## src/rtl/edge_threshold_pkg.sv

```systemverilog
// Shared image geometry and FSM state type for the edge-threshold post-processor.
package edge_threshold_pkg;

  localparam int unsigned IMG_WIDTH     = 352;
  localparam int unsigned IMG_HEIGHT    = 288;
  localparam int unsigned WORDS_PER_ROW = 88;
  localparam int unsigned IMG_WORDS     = 25344;
  localparam int unsigned RESULT_BASE   = 25344;

  typedef enum logic [1:0] {
    IDLE  = 2'd0,
    READ  = 2'd1,
    WRITE = 2'd2,
    DONE  = 2'd3
  } state_t;

endpackage

```

## src/rtl/edge_threshold_if.sv

```systemverilog
// Single-port word memory bus: read data returns the cycle after a read request.
interface edge_threshold_if;

  logic [15:0] addr;
  logic [31:0] dataR;
  logic [31:0] dataW;
  logic        en;
  logic        we;

  modport master (output addr, output dataW, output en, output we, input dataR);
  modport slave  (input addr, input dataW, input en, input we, output dataR);

endinterface

```

## src/rtl/edge_threshold_pix_thresh4.sv

```systemverilog
// Binarises four packed 8-bit pixels against a threshold and counts the hits.
module pix_thresh4
  import edge_threshold_pkg::*;
(
  input  logic [31:0] word,
  input  logic [7:0]  thr,
  output logic [31:0] bin,
  output logic [2:0]  ones
);

  always_comb begin
    bin  = '0;
    ones = '0;
    for (int unsigned k = 0; k < 4; k++) begin
      if (word[8*k +: 8] >= thr) begin
        bin[8*k +: 8] = '1;
        ones          = ones + 3'd1;
      end
    end
  end

endmodule

```

## src/rtl/edge_threshold.sv

```systemverilog
// In-place binarisation of the Sobel result region: one read and one write per word.
module edge_threshold
  import edge_threshold_pkg::*;
#(
  parameter int unsigned BASE_ADDR = RESULT_BASE,
  parameter int unsigned NUM_WORDS = IMG_WORDS
)
(
  input  logic               clk,
  input  logic               reset,
  edge_threshold_if.master   mem,
  input  logic               start,
  input  logic [7:0]         threshold,
  output logic               finish,
  output logic [16:0]        edge_count
);

  localparam logic [14:0] LAST_IDX = 15'(NUM_WORDS - 1);
  localparam logic [15:0] BASE     = 16'(BASE_ADDR);

  state_t      state_q, state_d;
  logic [14:0] idx_q;
  logic [7:0]  thr_q;
  logic [16:0] count_q;
  logic [31:0] bin_word;
  logic [2:0]  bin_ones;
  logic [15:0] word_addr;

  assign word_addr  = BASE + {1'b0, idx_q};
  assign edge_count = count_q;

  // dataR holds the word fetched in READ throughout the following WRITE cycle
  pix_thresh4 u_thresh (
    .word (mem.dataR),
    .thr  (thr_q),
    .bin  (bin_word),
    .ones (bin_ones)
  );

  always_ff @(posedge clk or posedge reset) begin
    if (reset) state_q <= IDLE;
    else       state_q <= state_d;
  end

  always_comb begin
    state_d   = state_q;
    mem.en    = 1'b0;
    mem.we    = 1'b0;
    mem.addr  = '0;
    mem.dataW = '0;
    finish    = 1'b0;
    unique case (state_q)
      IDLE: begin
        if (start) state_d = READ;
      end
      READ: begin
        mem.en   = 1'b1;
        mem.addr = word_addr;
        state_d  = WRITE;
      end
      WRITE: begin
        mem.en    = 1'b1;
        mem.we    = 1'b1;
        mem.addr  = word_addr;
        mem.dataW = bin_word;
        state_d   = (idx_q == LAST_IDX) ? DONE : READ;
      end
      DONE: begin
        finish = 1'b1;
        if (!start) state_d = IDLE;
      end
      default: state_d = IDLE;
    endcase
  end

  always_ff @(posedge clk or posedge reset) begin
    if (reset) begin
      idx_q   <= '0;
      thr_q   <= '0;
      count_q <= '0;
    end else begin
      if (state_q == IDLE && start) begin
        idx_q   <= '0;
        thr_q   <= threshold;
        count_q <= '0;
      end else if (state_q == WRITE) begin
        count_q <= count_q + {14'd0, bin_ones};
        if (idx_q != LAST_IDX) idx_q <= idx_q + 15'd1;
      end
    end
  end

endmodule

```

## src/flat_wrapper.sv

```systemverilog
// flat-port wrapper written by rule: the top's interface ports become plain ports
module edge_threshold_flat import edge_threshold_pkg::*;
#(
  parameter int unsigned BASE_ADDR = RESULT_BASE,
  parameter int unsigned NUM_WORDS = IMG_WORDS
)
  (clk, reset, start, threshold, finish, edge_count, mem_addr, mem_dataW, mem_en, mem_we, mem_dataR);
  edge_threshold_if mem_i ();
  input  logic clk;
  input  logic reset;
  input  logic start;
  input  logic [7:0] threshold;
  output logic finish;
  output logic [16:0] edge_count;
  output wire logic [$bits(mem_i.addr)-1:0] mem_addr;
  output wire logic [$bits(mem_i.dataW)-1:0] mem_dataW;
  output wire logic [$bits(mem_i.en)-1:0] mem_en;
  output wire logic [$bits(mem_i.we)-1:0] mem_we;
  input wire logic [$bits(mem_i.dataR)-1:0] mem_dataR;
  assign mem_addr = mem_i.addr;
  assign mem_dataW = mem_i.dataW;
  assign mem_en = mem_i.en;
  assign mem_we = mem_i.we;
  assign mem_i.dataR = mem_dataR;
  edge_threshold #(.BASE_ADDR(BASE_ADDR), .NUM_WORDS(NUM_WORDS)) u_core (.clk(clk), .reset(reset), .mem(mem_i), .start(start), .threshold(threshold), .finish(finish), .edge_count(edge_count));
endmodule
```

## config.mk

```make
export PLATFORM = asap7
export DESIGN_NAME = edge_threshold_flat
export DESIGN_NICKNAME = d
export VERILOG_FILES = /design/src/rtl/edge_threshold_pkg.sv /design/src/rtl/edge_threshold_if.sv /design/src/rtl/edge_threshold_pix_thresh4.sv /design/src/rtl/edge_threshold.sv /design/src/flat_wrapper.sv
export SDC_FILE = /design/constraint.sdc
export NUM_CORES = 1
export LEC_CHECK = 0
export BUFFER_PORTS_ARGS = -buffer_cell BUFx2_ASAP7_75t_R
export CAP_MARGIN = 20
export CORE_ASPECT_RATIO = 1.2
export CORE_MARGIN = 1
export CORE_UTILIZATION = 59
export CORNER = WC
export CTS_CLUSTER_DIAMETER = 25
export CTS_CLUSTER_SIZE = 8
export DETAILED_ROUTE_END_ITERATION = 10
export PLACE_DENSITY_LB_ADDON = 0.12
export SYNTH_ARGS = -nofsm -noshare
export SYNTH_HDL_FRONTEND = slang
export SYNTH_HIERARCHICAL = 1
export SYNTH_MINIMUM_KEEP_SIZE = 0
export SYNTH_SLANG_ARGS = --single-unit
```

## constraint.sdc

```tcl
# times in ps, capacitances in fF
create_clock -name clk -period 1319 [get_ports clk]
set_clock_uncertainty 10 [all_clocks]
set_input_delay 197.85 -clock clk [delete_from_list [all_inputs] [get_ports clk]]
set_output_delay 197.85 -clock clk [all_outputs]
set_load 2 [all_outputs]
```

# --- Word level (Yosys, flattened, before mapping) ---
# Index checks and enable logic that the tools add are counted.
totals:
  ff_bits: 42
  out_inout_bits: 68
  input_bits: 43
  wordCells: 50
op_classes:
  mux: 22
  reduce_logical: 7
  addsub: 6
  order_cmp: 4
  n_eq_ne: 7
op_table:
  columns: ["cell", "n"]
  rows:
  - ["two-way mux 15 bit", 3]
  - ["two-way mux 17 bit", 2]
  - [">= comparator 8 bit", 4]
  - ["two-way mux 32 bit", 1]
  - ["two-way mux 8 bit", 4]
  - ["adder 17 x 3 -> 17 bit", 1]
  - ["adder 15 x 15 -> 16 bit (first input constant)", 1]
  - ["two-way mux 16 bit", 1]
  - ["adder 15 x 1 -> 15 bit (second input constant)", 1]
  - ["equality test 15 bit (second input constant)", 1]
  - ["!= test 15 bit (second input constant)", 1]
  - ["adder 3 x 1 -> 3 bit (second input constant)", 3]
  - ["two-way mux 3 bit", 3]
  - ["case mux 2 bit (4 select lines)", 1]
  - ["two-way mux 2 bit", 3]
  - ["equality test 2 bit (second input constant)", 2]
  - ["two-way mux 1 bit", 4]
  - ["!= test 2 bit (second input constant)", 2]
  - ["AND reduction 2 bit", 2]
  - ["nonzero test 2 bit", 2]
  - ["equality test 2 x 1 -> 1 bit (second input constant)", 1]
  - ["logical NOT 2 bit", 1]
  - ["OR reduction 2 bit", 1]
  - ["logical AND 1 bit", 1]

# --- Depth between registers and ports, before layout ---
# Gate-level depths: netlist of run 1.
logic_depth:
  ltp_word: 11
  ltp_mapped: 17
  ltp_nobuf: 15

# --- Modules after synthesis ---
# The synthesis of run 1 kept the hierarchy.
modules_own_cells:
  columns: ["mod", "cells_each", "area_each_um2", "instances", "seq_area_each_um2"]
  rows:
  - ["edge_threshold", 336, 42.457, 1, 15.921]
  - ["pix_thresh4", 110, 11.460, 1, 0.000]

# --- Least setup slack after synthesis of run 1 ---
# No wires, ideal clock.
synth_timing:
  kind: "input -> register"
  start: "input port mem_dataR[17]"
  end: "register u_core.count_q[8] (netlist: u_core/edge_count[8])"
  setup_time_ps: 35.5
  cell_stages: 15
  n_path_buf: 3
  t_arrival_ps: 787.2
  required_time_ps: 1273.5
  path_slack_ps: 486.3
  cell_sequence: "OR3x1 OA221x2 OA222x2 OA21x2 OR2x2 BUFx6f OR3x1 OA211x2 BUFx6f INVx1 AO211x2 AO21x1 BUFx2 OR5x1 AND3x1"
synth_via:
  elab_chain_cells: 7
synth_lines:
  columns: ["element", "line", "rtl"]
  rows:
  - ["start: declaration", "flat_wrapper.sv:19", "input wire logic [$bits(mem_i.dataR)-1:0] mem_dataR;"]
  - [">= comparator 8 bit *", "edge_threshold_pix_thresh4.sv:15", "if (word[8*k +: 8] >= thr) begin"]
  - ["two-way mux 3 bit *", "edge_threshold_pix_thresh4.sv:15", null]
  - ["adder 3 x 1 -> 3 bit", "edge_threshold_pix_thresh4.sv:17", "ones = ones + 3'd1;"]
  - ["two-way mux 3 bit *", "edge_threshold_pix_thresh4.sv:15", null]
  - ["named net u_core.bin_ones[1]", "edge_threshold.sv:26", "logic [2:0] bin_ones;"]
  - ["adder 17 x 3 -> 17 bit *", "edge_threshold.sv:87", "count_q <= count_q + {14'd0, bin_ones};"]
  - ["two-way mux 17 bit *", "edge_threshold.sv:86", "end else if (state_q == WRITE) begin"]
  - ["two-way mux 17 bit *", "edge_threshold.sv:82", "if (state_q == IDLE && start) begin"]
  - ["end signal: assignment", "edge_threshold.sv:87", null]
  - ["end: declaration", "edge_threshold.sv:24", "logic [16:0] count_q;"]
# The timed path passes the listed nets; every way through them passes the cells marked *. The select of a mux whose other input is x is not followed.
# A chain may end at the register's enable or synchronous reset.

# --- Worst setup path in the final report of run 1 ---
layout_timing:
  start: "register u_core.state_q[1]"
  end: "output port mem_we"
layout_via:
  elab_chain_cells: 2
layout_lines:
  columns: ["element", "line", "rtl"]
  rows:
  - ["start: declaration", "edge_threshold.sv:21", "state_t state_q, state_d;"]
  - ["start signal: assignment", "edge_threshold.sv:42", "else state_q <= state_d;"]
  - ["equality test 2 bit", "edge_threshold.sv:52", "unique case (state_q)"]
  - ["two-way mux 1 bit", "edge_threshold.sv:52", null]
  - ["end: declaration", "flat_wrapper.sv:18", "output wire logic [$bits(mem_i.we)-1:0] mem_we;"]
# Every way passes these cells.

==> results of run 1 <==
[logic make-up after synthesis]
group,count (synthesis),synth area share [%]
and+or+nand+nor,168,28.5
buffers and inverters,109,12.5
xor gates and xnor gates,15,4.49
AOI/OAI and AO/OA,106,23.6
adders and majority gates,5,1.35
other,1,0.0811
DFF,42,29.5
[cells in the mapped netlist, types with 7 or more instances]
cell type | count | share of area, %
BUFx2 | 52 | 7.0
OAI21x1 | 18 | 3.9
XNOR2x2 | 13 | 3.9
OR4x1 | 7 | 1.3
AO21x1 | 24 | 3.9
DFFASRHQNx1 | 42 | 30
INVx1 | 47 | 3.8
NAND2x1 | 10 | 1.6
OA21x2 | 14 | 2.7
OR3x1 | 19 | 3.1
NOR2x1 | 22 | 3.6
AND3x1 | 49 | 8.0
AND4x1 | 9 | 1.7
AND2x2 | 15 | 2.4
OA211x2 | 21 | 4.5
OR2x2 | 25 | 4.1
AO22x1 | 7 | 1.7
[routing by layer]
| metal | track usage [%] | part of all wire, % | vias to the layer above |
|---|---|---|---|
| M6 | 0 | 0 | 0 |
| M7 | 0 | 0 | - |
| M4 | 3.15 | 8.7 | 70 |
| M2 | 20.9 | 34 | 2308 |
| M3 | 21.0 | 50 | 242 |
| M1 | - | - | 1675 |
| M5 | 2.97 | 6.6 | 0 |
[power by group]
| part | internal (uW) | leakage (uW) | switching [uW] |
|---|---|---|---|
| clock network | 6.31 | 0.0121 | 10.2 |
| logic | 50.4 | 0.626 | 62.6 |
| registers | 30.3 | 0.0862 | 5.44 |
[layout make-up]
| class | instances | area, sq um |
|---|---|---|
| well taps | 76 | 2.22 |
| multi-input cells | 294 | 31.2 |
| flip-flops and latches | 42 | 15.9 |
| repair buffers | 112 | 8.16 |
| clock buffers | 6 | 0.569 |
| inverters | 51 | 2.32 |
| fillers | 536 | 26.8 |
| tie cells | 42 | 1.84 |
| clock inverters | 2 | 0.190 |
[stage by stage]
stage,cells,hold slack (ps),setup WS [ps]
2_1_floorplan,487,93.8,486
6_report,625,95.7,485
3_5_place_dp,617,97.3,439
4_1_cts,625,95.5,484
5_1_grt,625,100,454
3_3_place_gp,617,97.2,451
[final timing paths]
kind	endpoint	depth (start not counted)
worst max-delay path	mem_we	4
worst min-delay path	u_core/thr_q[1]	2
worst max register to register	u_core/edge_count[8]	12
worst min register to register	u_core/thr_q[1]	2
max in group asynchronous	u_core/edge_count[2]	3
min in group asynchronous	u_core/thr_q[2]	2
[registers in the layout, indices dropped and copies added, names as in the netlist]
name               flops
u_core/edge_count     17
u_core/idx_q          15
u_core/state_q         2
u_core/thr_q           8
[worst register-to-register path, stage by stage (launching register included)]
cell and delay (ps):
DFFASRHQNx1 98, INVx1 48, XNOR2x2 67, OA211x2 54, OA211x2 55, AO21x1 70
OR3x1 60, OA211x2 71, INVx1 36, AO211x2 50, AO21x1 67, OR5x1 60
AND3x1 39
==> flow_metrics.tcl, run 1 <==
set metrics [dict create \
    syn_inst 446 \
    io_buffers 110 \
    slowest_delay_ps 148 \
    crit_start "u_core/state_q[1]" \
    start_util_pct 60.4 \
    drc 0 \
    routed_wl_microns 1080 \
    wl_m2_microns 369 \
    root_buffer "BUFx2" \
    synthArstFlopShare_pct 100 \
    layout_common_cells "BUFx2, AND3x1, INVx1" \
    min_period_ps 834 \
    power.density_mw_per_mm2 2660 \
    fin_util_pct 70.0 \
    yosysWarnings 34 \
    power.leakage_uw 0.724 \
    crit_chain "INVx2 > NAND2x1 > INVx1 > BUFx2" \
    synth.avg_cell_area_sq_um 0.121 \
    cts_max_level 2 \
    seq_area_frac_synth_pct 29.5 \
    worstPathArrival_ps 626 \
    fin_crit_sh_pct 63.2 \
    grt_pass1_wl_microns 1760 \
    routedWlPerCell_microns 1.73 \
    path_buf_inv 3 \
    cp-start-kind "register" \
    hold_path_class "reg2reg" \
    final_antenna_net_count 0 \
    vias 4295 \
    gp_congestion 0.563 \
    post-cts-setup-buffer-count 0 \
    die_h_microns 12.5 \
    slew_headroom_pct 23.7 \
    clock_latency_ps 83 \
    placed_cell_area_sq_um 61.7 \
    cpMaxStageDelayCell "DFFASRHQNx1" \
    yosysUniqueCellTypes 45 \
    crit_fanout 37 \
    hp-start "u_core/thr_q[1]" \
    die_x_microns 10.7 \
    grt_pass1_vias 4068 \
    design_area_sq_um 62.4 \
    crit_family "buffers and inverters" \
    fin_tns_setup_ps 0 \
    power_uw 166 \
    drt_pass1_iterations 4 \
    layout-drive-gt1-share_pct 42.8 \
    crit_type "reg2out" \
    reg2reg_from "u_core/thr_q[7]" \
    ys.flop_type "DFFASRHQNx1" \
    synth_area_sq_um 53.9 \
    m3_length_microns 544 \
    nets 592 \
    cts_sinks 42 \
    grtUsageTotal_pct 9.86 \
    routed_via_density 6.87 \
    setup_viol 0 \
    cts_buffer_depth 2 \
    cts_hold_buffers 0 \
    grt_overflow 0 \
    cts_buffers 5 \
    endpoint_kind "output pin" \
    route.m4.wl_microns 94 \
    cts_tree "built" \
    crit_required_ps 1111 \
    io_pins 111 \
    drt_iter0_markers 161 \
    diodes 0 \
    cts_resized 0 \
    finalMaxSlewViolations 0 \
    clk_pin_slew_ps 64 \
    final_common_cell "BUFx2" \
    core_sq_um 89.2 \
    core.rowCount 38 \
    regToRegSetupSlack_ps 508 \
    hold_viol 0 \
    area_delta_synth_final_pct 15.8 \
    rsz0062_at_grt "false" \
    status "finished clean" \
    dieArea_sq_um 134 \
    grt_start_max_net_pins 40 \
    place_hpwl_microns 868 \
    drv_cap 0 \
    max_freq_mhz 1200 \
    synth_seq_cells 42 \
    tightest_slew_ps 244 \
    peakVddDrop_v 0.000950 \
]
Note: power is estimated with default switching activity, not from simulation.
==> inputs of run 2 (changes only) <==
--- a/config.mk
+++ b/config.mk
@@ -5,11 +5,12 @@
 export SDC_FILE = /design/constraint.sdc
 export NUM_CORES = 1
 export LEC_CHECK = 0
+export ABC_AREA = 1
 export BUFFER_PORTS_ARGS = -buffer_cell BUFx2_ASAP7_75t_R
 export CAP_MARGIN = 20
 export CORE_ASPECT_RATIO = 1.2
 export CORE_MARGIN = 1
-export CORE_UTILIZATION = 59
+export CORE_UTILIZATION = 51
 export CORNER = WC
 export CTS_CLUSTER_DIAMETER = 25
 export CTS_CLUSTER_SIZE = 8
==> constraint.sdc (replaced) <==
# times in ps, capacitances in fF
create_clock -name clk -period 680 [get_ports clk]
set_clock_uncertainty 10 [all_clocks]
set_input_delay 102 -clock clk [delete_from_list [all_inputs] [get_ports clk]]
set_output_delay 102 -clock clk [all_outputs]
set_load 2 [all_outputs]
==> run 2 against run 1 <==
  * Die area rose by 34%
  * Core utilization fell by 6.6 points
  * The run now ends with setup timing unresolved
  * Clock-buffer cell count did not move
  * Worst hold slack got worse by 58 ps
  * Sequential share of layout area fell by 5.6 points
==> flow_metrics.tcl, run 2 <==
set metrics [dict create \
    power.leakage_uw 0.916 \
    design_area_sq_um 79.9 \
    start_util_pct 52.5 \
    rsz0062_at_grt "true" \
    cts_buffers 5 \
    yosysUniqueCellTypes 43 \
    io_pins 111 \
    synth-simple-area-share_pct 36.6 \
    synth.avg_cell_area_sq_um 0.118 \
    syn_inst 561 \
    endpoint_kind "register" \
    swShare_pct 50.2 \
    synth_comb_area_leader "simple AND/OR/NAND/NOR gates" \
    yosysWarnings 34 \
    nets 767 \
    die_x_microns 12.4 \
    slew_headroom_pct 35.8 \
    routedWlPerCell_microns 1.59 \
    final_common_cell "BUFx2" \
    grt_pass1_vias 4821 \
    cts_sinks 42 \
    gp_congestion 0.562 \
    placed_cell_area_sq_um 78.3 \
    dieArea_sq_um 179 \
    violations "setup timing" \
    synthArstFlopShare_pct 100 \
    grt_overflow 0 \
    hold_viol 0 \
    crit_fanout 5 \
    drv_cap 0 \
    routed_via_density 5.99 \
    p_int_uw 223 \
    ys.flop_type "DFFASRHQNx1" \
    layout-drive-gt1-share_pct 40.4 \
    io_buffers 110 \
    peakVddDrop_v 0.00337 \
    synth_common_cells "INVx1, NOR2x1, NAND2x1" \
    cts_tree "built" \
    crit_required_ps 725 \
    synth_area_leaders "DFFASRHQNx1, NOR2x1, NAND2x1" \
    layout_setup_ws_ps -27.8 \
    core.rowCount 45 \
    seq_area_frac_synth_pct 24.1 \
    cp-start-kind "register" \
    area_delta_synth_final_pct 20.8 \
    finalMaxSlewViolations 0 \
    root_buffer "BUFx4" \
    r2r_cells 18 \
    synth_xor_xnor_area_share_pct 5.40 \
    die_h_microns 14.5 \
    worstPathArrival_ps 753 \
    setup_viol 14 \
    cts_hold_buffers 0 \
    min_period_ps 708 \
    synth_seq_cells 42 \
    tightest_slew_ps 205 \
    fin_util_pct 63.4 \
    p_switching_uw 226 \
    routed_wl_microns 1290 \
    power.density_mw_per_mm2 5620 \
    cts_max_level 2 \
    yosys.area_share.adder_pct 1.50 \
    core_sq_um 126 \
    clk_pin_slew_ps 36 \
    grt_start_max_net_pins 36 \
    place_hpwl_microns 1080 \
    grtUsageTotal_pct 8.81 \
    vias 4869 \
    layout_common_cells "BUFx2, INVx1, NOR2x1" \
    dpl_worst_slack_ps -48.9 \
    synth_area_sq_um 66.1 \
    pwr-share-seq_pct 16.0 \
    fin_crit_sh_pct 104 \
    crit_type "reg2reg" \
    largest_reg_flops 17 \
    cts_buffer_depth 2 \
    drt_pass1_iterations 2 \
    diodes 0 \
    synth_top_area_share_pct 24.1 \
    hold_depth 2 \
    hold_path_class "in2reg" \
    synth_compound_area_share_pct 18.3 \
    drc 0 \
    fin_cells 813 \
    drt_iter0_markers 77 \
    final_antenna_net_count 0 \
    clock_latency_ps 82 \
    synth_area_leader_cell "DFFASRHQNx1" \
    status "finished, violations left" \
    synth_most_common_cell "INVx1" \
    grt_pass1_wl_microns 2110 \
    dp.cells 799 \
    pwr-share-comb_pct 76.6 \
    fill_cells 738 \
    max_freq_mhz 1410 \
    clkPwrFrac_pct 7.5 \
]
run 2: power by group through the flow:
stage	logic (uW)	registers [uW]	clock network (uW)
2_1_floorplan	292	70.2	0
3_3_place_gp	334	72.3	0
5_1_grt	362	72.9	35.8
3_5_place_dp	339	72.7	0
4_1_cts	344	71.6	34.2
6_report	344	71.6	33.6
run 2: layout make-up:
type	instances	area, sq um	area share [%]
clock buffer	6	0.685	0.858
tap	90	2.62	3.28
tie	42	1.84	2.30
timing repair buffer	166	12.7	15.8
sequential	42	15.9	19.9
inverter	99	5.02	6.28
clock inverter	1	0.0729	0.0912
multi-input combinational	367	41.1	51.4
run 2: repair_timing:
action                     4_1_cts  5_1_grt
setup endpoints to repair       21       23
cloned                           0        0
resized for setup                9        5
pin swaps                       17       13
setup buffers                    4        3
run 2: cell families after synthesis:
| family | Yosys count |
|---|---|
| AO/OA/AOI/OAI | 106 |
| AND/OR/NAND/NOR | 232 |
| buffers and inverters | 151 |
| other | 1 |
| adder cells (fa/ha/maj) | 7 |
| flip-flops | 42 |
| XOR/XNOR | 22 |
run 2: per-stage QoR:
step	power (uW)	hold WS [ps]	TNS, ps
after global routing	471	31.2	-824
final	449	37.7	-291
after global placement	406	75.6	-320
after floorplan	362	70.3	-659
after CTS	449	34.3	-284
after detailed placement	411	75.1	-420
run 2: layer usage:
layer	share of wire, %	vias up	global-route usage, %	wire length, microns
M1	-	2007	-	-
M2	34	2568	17.4	434
M3	54	237	20.1	693
M4	8.4	57	2.48	108
M5	4.1	0	2.45	53
M6	0	0	0	0
M7	0	-	0	0
run 2: path summary, 6_finish.rpt:
check / start / endpoint / slack, ps
min in group asynchronous: reset / u_core/idx_q[6] / 50
max reg2reg: u_core/thr_q[6] / u_core/edge_count[12] / -28
max: u_core/thr_q[6] / u_core/edge_count[12] / -28
min: threshold[1] / u_core/thr_q[1] / 38
max in group asynchronous: reset / u_core/edge_count[16] / 460
min reg2reg: u_core/edge_count[6] / u_core/edge_count[6] / 76
run 2: critical path, stage by stage, from the launching register on:
cell and delay (ps):
DFFASRHQNx1 98, INVx2 21, BUFx3 32, XOR2x2 59, NOR2x2 24, NAND2x2 21
INVx2 14, AOI21x1 26, NAND2x1 25, NAND3x1 35, AOI21x1 30, XOR2x1 47
BUFx6f 33, AOI22x1 25, AOI21x1 47, NAND2x2 41, NOR2x1 26, NAND2x1 31
OA21x2 36
==> inputs of run 3 (changes only) <==
--- a/config.mk
+++ b/config.mk
@@ -10,7 +10,7 @@
 export CAP_MARGIN = 20
 export CORE_ASPECT_RATIO = 1.2
 export CORE_MARGIN = 1
-export CORE_UTILIZATION = 51
+export CORE_UTILIZATION = 45
 export CORNER = WC
 export CTS_CLUSTER_DIAMETER = 25
 export CTS_CLUSTER_SIZE = 8
@@ -18,6 +18,4 @@
 export PLACE_DENSITY_LB_ADDON = 0.12
 export SYNTH_ARGS = -nofsm -noshare
 export SYNTH_HDL_FRONTEND = slang
-export SYNTH_HIERARCHICAL = 1
-export SYNTH_MINIMUM_KEEP_SIZE = 0
 export SYNTH_SLANG_ARGS = --single-unit
==> run 3 against run 2 <==
  * The run still ends with setup timing unresolved
  * Die area down 1.7%
  * Largest cell class unchanged
  * Largest power group is now sequential cells
  * Critical endpoint is now u_core.edge_count[14]
  * Non-clock buffer count down 2
  * First-iteration DRC count down 40%
==> flow_metrics.tcl, run 3 <==
set metrics [dict create \
    status "finished, violations left" \
    violations "setup timing" \
    fin_tns_setup_ps -296 \
    synth_area_leaders "DFFASRHQNx1, NOR2x1, NAND2x1" \
    largest_reg_flops 17 \
    peakVddDrop_v 0.000783 \
    drc 0 \
    p_int_uw 69.6 \
    hold_slack_ps 35.6 \
    drt_iter0_markers 46 \
    gp_congestion 0.533 \
    clock_latency_ps 83 \
    grt_pass1_wl_microns 1950 \
    cts_sinks 42 \
    min_period_ps 720 \
    dieArea_sq_um 176 \
    cts_hold_buffers 0 \
    synth.avg_cell_area_sq_um 0.117 \
    power_uw 98.5 \
    routed_via_density 5.91 \
    core.rowCount 45 \
    syn_inst 490 \
    routed_wl_microns 1180 \
    cts_buffers 5 \
    cp-start-kind "register" \
    tightest_slew_ps 194 \
    fill_cells 729 \
    endpoint_kind "register" \
    max_freq_mhz 1390 \
    synth_seq_cells 42 \
    setup_viol 13 \
    layout_common_cells "BUFx2, NOR2x1, INVx1" \
    diodes 0 \
    synthArstFlopShare_pct 100 \
    finalMaxSlewViolations 0 \
    root_buffer "BUFx4" \
    power.leakage_uw 0.949 \
    clk_pin_slew_ps 36 \
    seqCellArea_sq_um 15.9 \
    die_h_microns 14.3 \
    final_antenna_net_count 0 \
    fin_crit_sh_pct 106 \
    layout_setup_ws_ps -40.2 \
    cts_tree "built" \
    hold_viol 0 \
    fin_util_pct 57.1 \
    area_delta_synth_final_pct 24.4 \
    synth_area_leader_cell "DFFASRHQNx1" \
    design_area_sq_um 71.1 \
    crit_type "reg2reg" \
    p_switching_uw 27.9 \
    m4_usage_pct 2.05 \
    pwr-share-seq_pct 43.9 \
    placed_cell_area_sq_um 69.1 \
    top_usage_layer "M3" \
    die_x_microns 12.3 \
    vias 4406 \
    ys.flop_type "DFFASRHQNx1" \
    use_m2_pct 16.9 \
    seq_area_frac_synth_pct 27.8 \
    clkPwrFrac_pct 39.2 \
    synth_most_common_cell "NOR2x1" \
    drv_cap 0 \
    rsz0062_at_grt "true" \
    slew_headroom_pct 39.4 \
    nets 698 \
    yosysUniqueCellTypes 40 \
    crit_required_ps 726 \
    grtUsageTotal_pct 8.35 \
    grt_pass1_vias 4359 \
    synth_common_cells "NOR2x1, INVx1, NAND2x1" \
    final_common_cell "BUFx2" \
    io_pins 111 \
    io_buffers 110 \
    routedWlPerCell_microns 1.59 \
    cts_buffer_depth 2 \
    pwr-share-comb_pct 16.9 \
    grt_overflow 0 \
    cts_max_level 2 \
    crit_fanout 6 \
    power.density_mw_per_mm2 1380 \
    start_util_pct 45.9 \
    multi_input_area_sq_um 33.9 \
    synth_area_sq_um 57.2 \
    core_sq_um 125 \
    grt_start_max_net_pins 27 \
    hold_path_class "in2reg" \
    yosysWarnings 1 \
    m3_usage_pct 17.8 \
    swShare_pct 28.4 \
    layout-drive-gt1-share_pct 37.6 \
    synth_top_area_share_pct 27.8 \
    drt_pass1_iterations 2 \
    place_hpwl_microns 985 \
    worstPathArrival_ps 766 \
]
==> run 3: final cells by class <==
| class | instances | area share [%] |
|---|---|---|
| Multi-Input combinational cell | 325 | 47.6 |
| Sequential cell | 42 | 22.4 |
| Timing Repair Buffer | 164 | 17.6 |
| Inverter | 74 | 4.74 |
| Tap cell | 90 | 3.69 |
| Tie cell | 42 | 2.58 |
| Clock buffer | 8 | 1.35 |
==> run 3: timing repair <==
item / in CTS / in global routing
setup buffers: 10 / 2
pin swaps: 17 / 6
endpoints found under the setup margin: 13 / 14
gates resized for setup: 4 / 2
==> run 3: critical path, cell delays in order (launching register included) <==
cell	delay, ps
DFFASRHQNx1	120
BUFx6f	47
NOR2x2	22
INVx2	18
NAND2x1	20
NOR2x1	19
NAND2x1	20
OAI21x1	25
NAND2x1	37
BUFx3	37
NAND3x1	16
AOI21x1	24
OAI21x1	20
INVx1	23
FAx1	32
OR2x2	50
NAND2x2	25
NAND2x2	25
NOR2x2	23
NAND2x2	21
NOR2x1	20
NAND2x1	16
NAND2x1	21
==> run 3: power groups by stage <==
stage               Combinational (uW)  Clock [uW]  Sequential, uW
floorplan                         10.3           0            44.6
global placement                  16.4           0            44.6
detailed placement                16.6           0            44.5
CTS                               16.7        39.3            43.2
global route                      17.6        41.2            43.2
finish                            16.6        38.6            43.2
==> run 3: path summary, 6_finish.rpt <==
path                            depth (start not counted)  slack [ps]                    end            startpoint
worst max-delay path                                   22         -40  u_core.edge_count[14]       u_core.thr_q[5]
min in group asynchronous                               2          46        u_core.idx_q[1]                 reset
worst min register to register                          1          84   u_core.edge_count[1]  u_core.edge_count[1]
worst min-delay path                                    2          36        u_core.thr_q[6]          threshold[6]
worst max register to register                         22         -40  u_core.edge_count[14]       u_core.thr_q[5]
max in group asynchronous                               3         460  u_core.edge_count[12]                 reset
==> run 3: per-stage QoR <==
step           std cells  setup slack (ps)
3_3_place_gp         725             -25.3
2_1_floorplan        531             -40.7
4_1_cts              743             -40.9
3_5_place_dp         725             -42.7
5_1_grt              745             -69.7
6_report             745             -40.2
==> run 3: logic make-up (layout without fill, tap and decap cells) <==
kind of cell	Yosys count	in the layout	share of synthesized area, %
adder cells (fa/ha/maj)	5	5	1.27
AND/OR/NAND/NOR	214	214	35.2
buffers and inverters	122	246	13.2
XOR/XNOR	13	13	3.77
other	1	42	0.0765
AO/OA/AOI/OAI	93	93	18.6
flip-flops	42	42	27.8
==> run 3: metal layers <==
metal	routed length [microns]	share of wire (%)
M3	614	52
M7	0	0
M4	81	6.9
M2	412	35
M5	72	6.1
M6	0	0
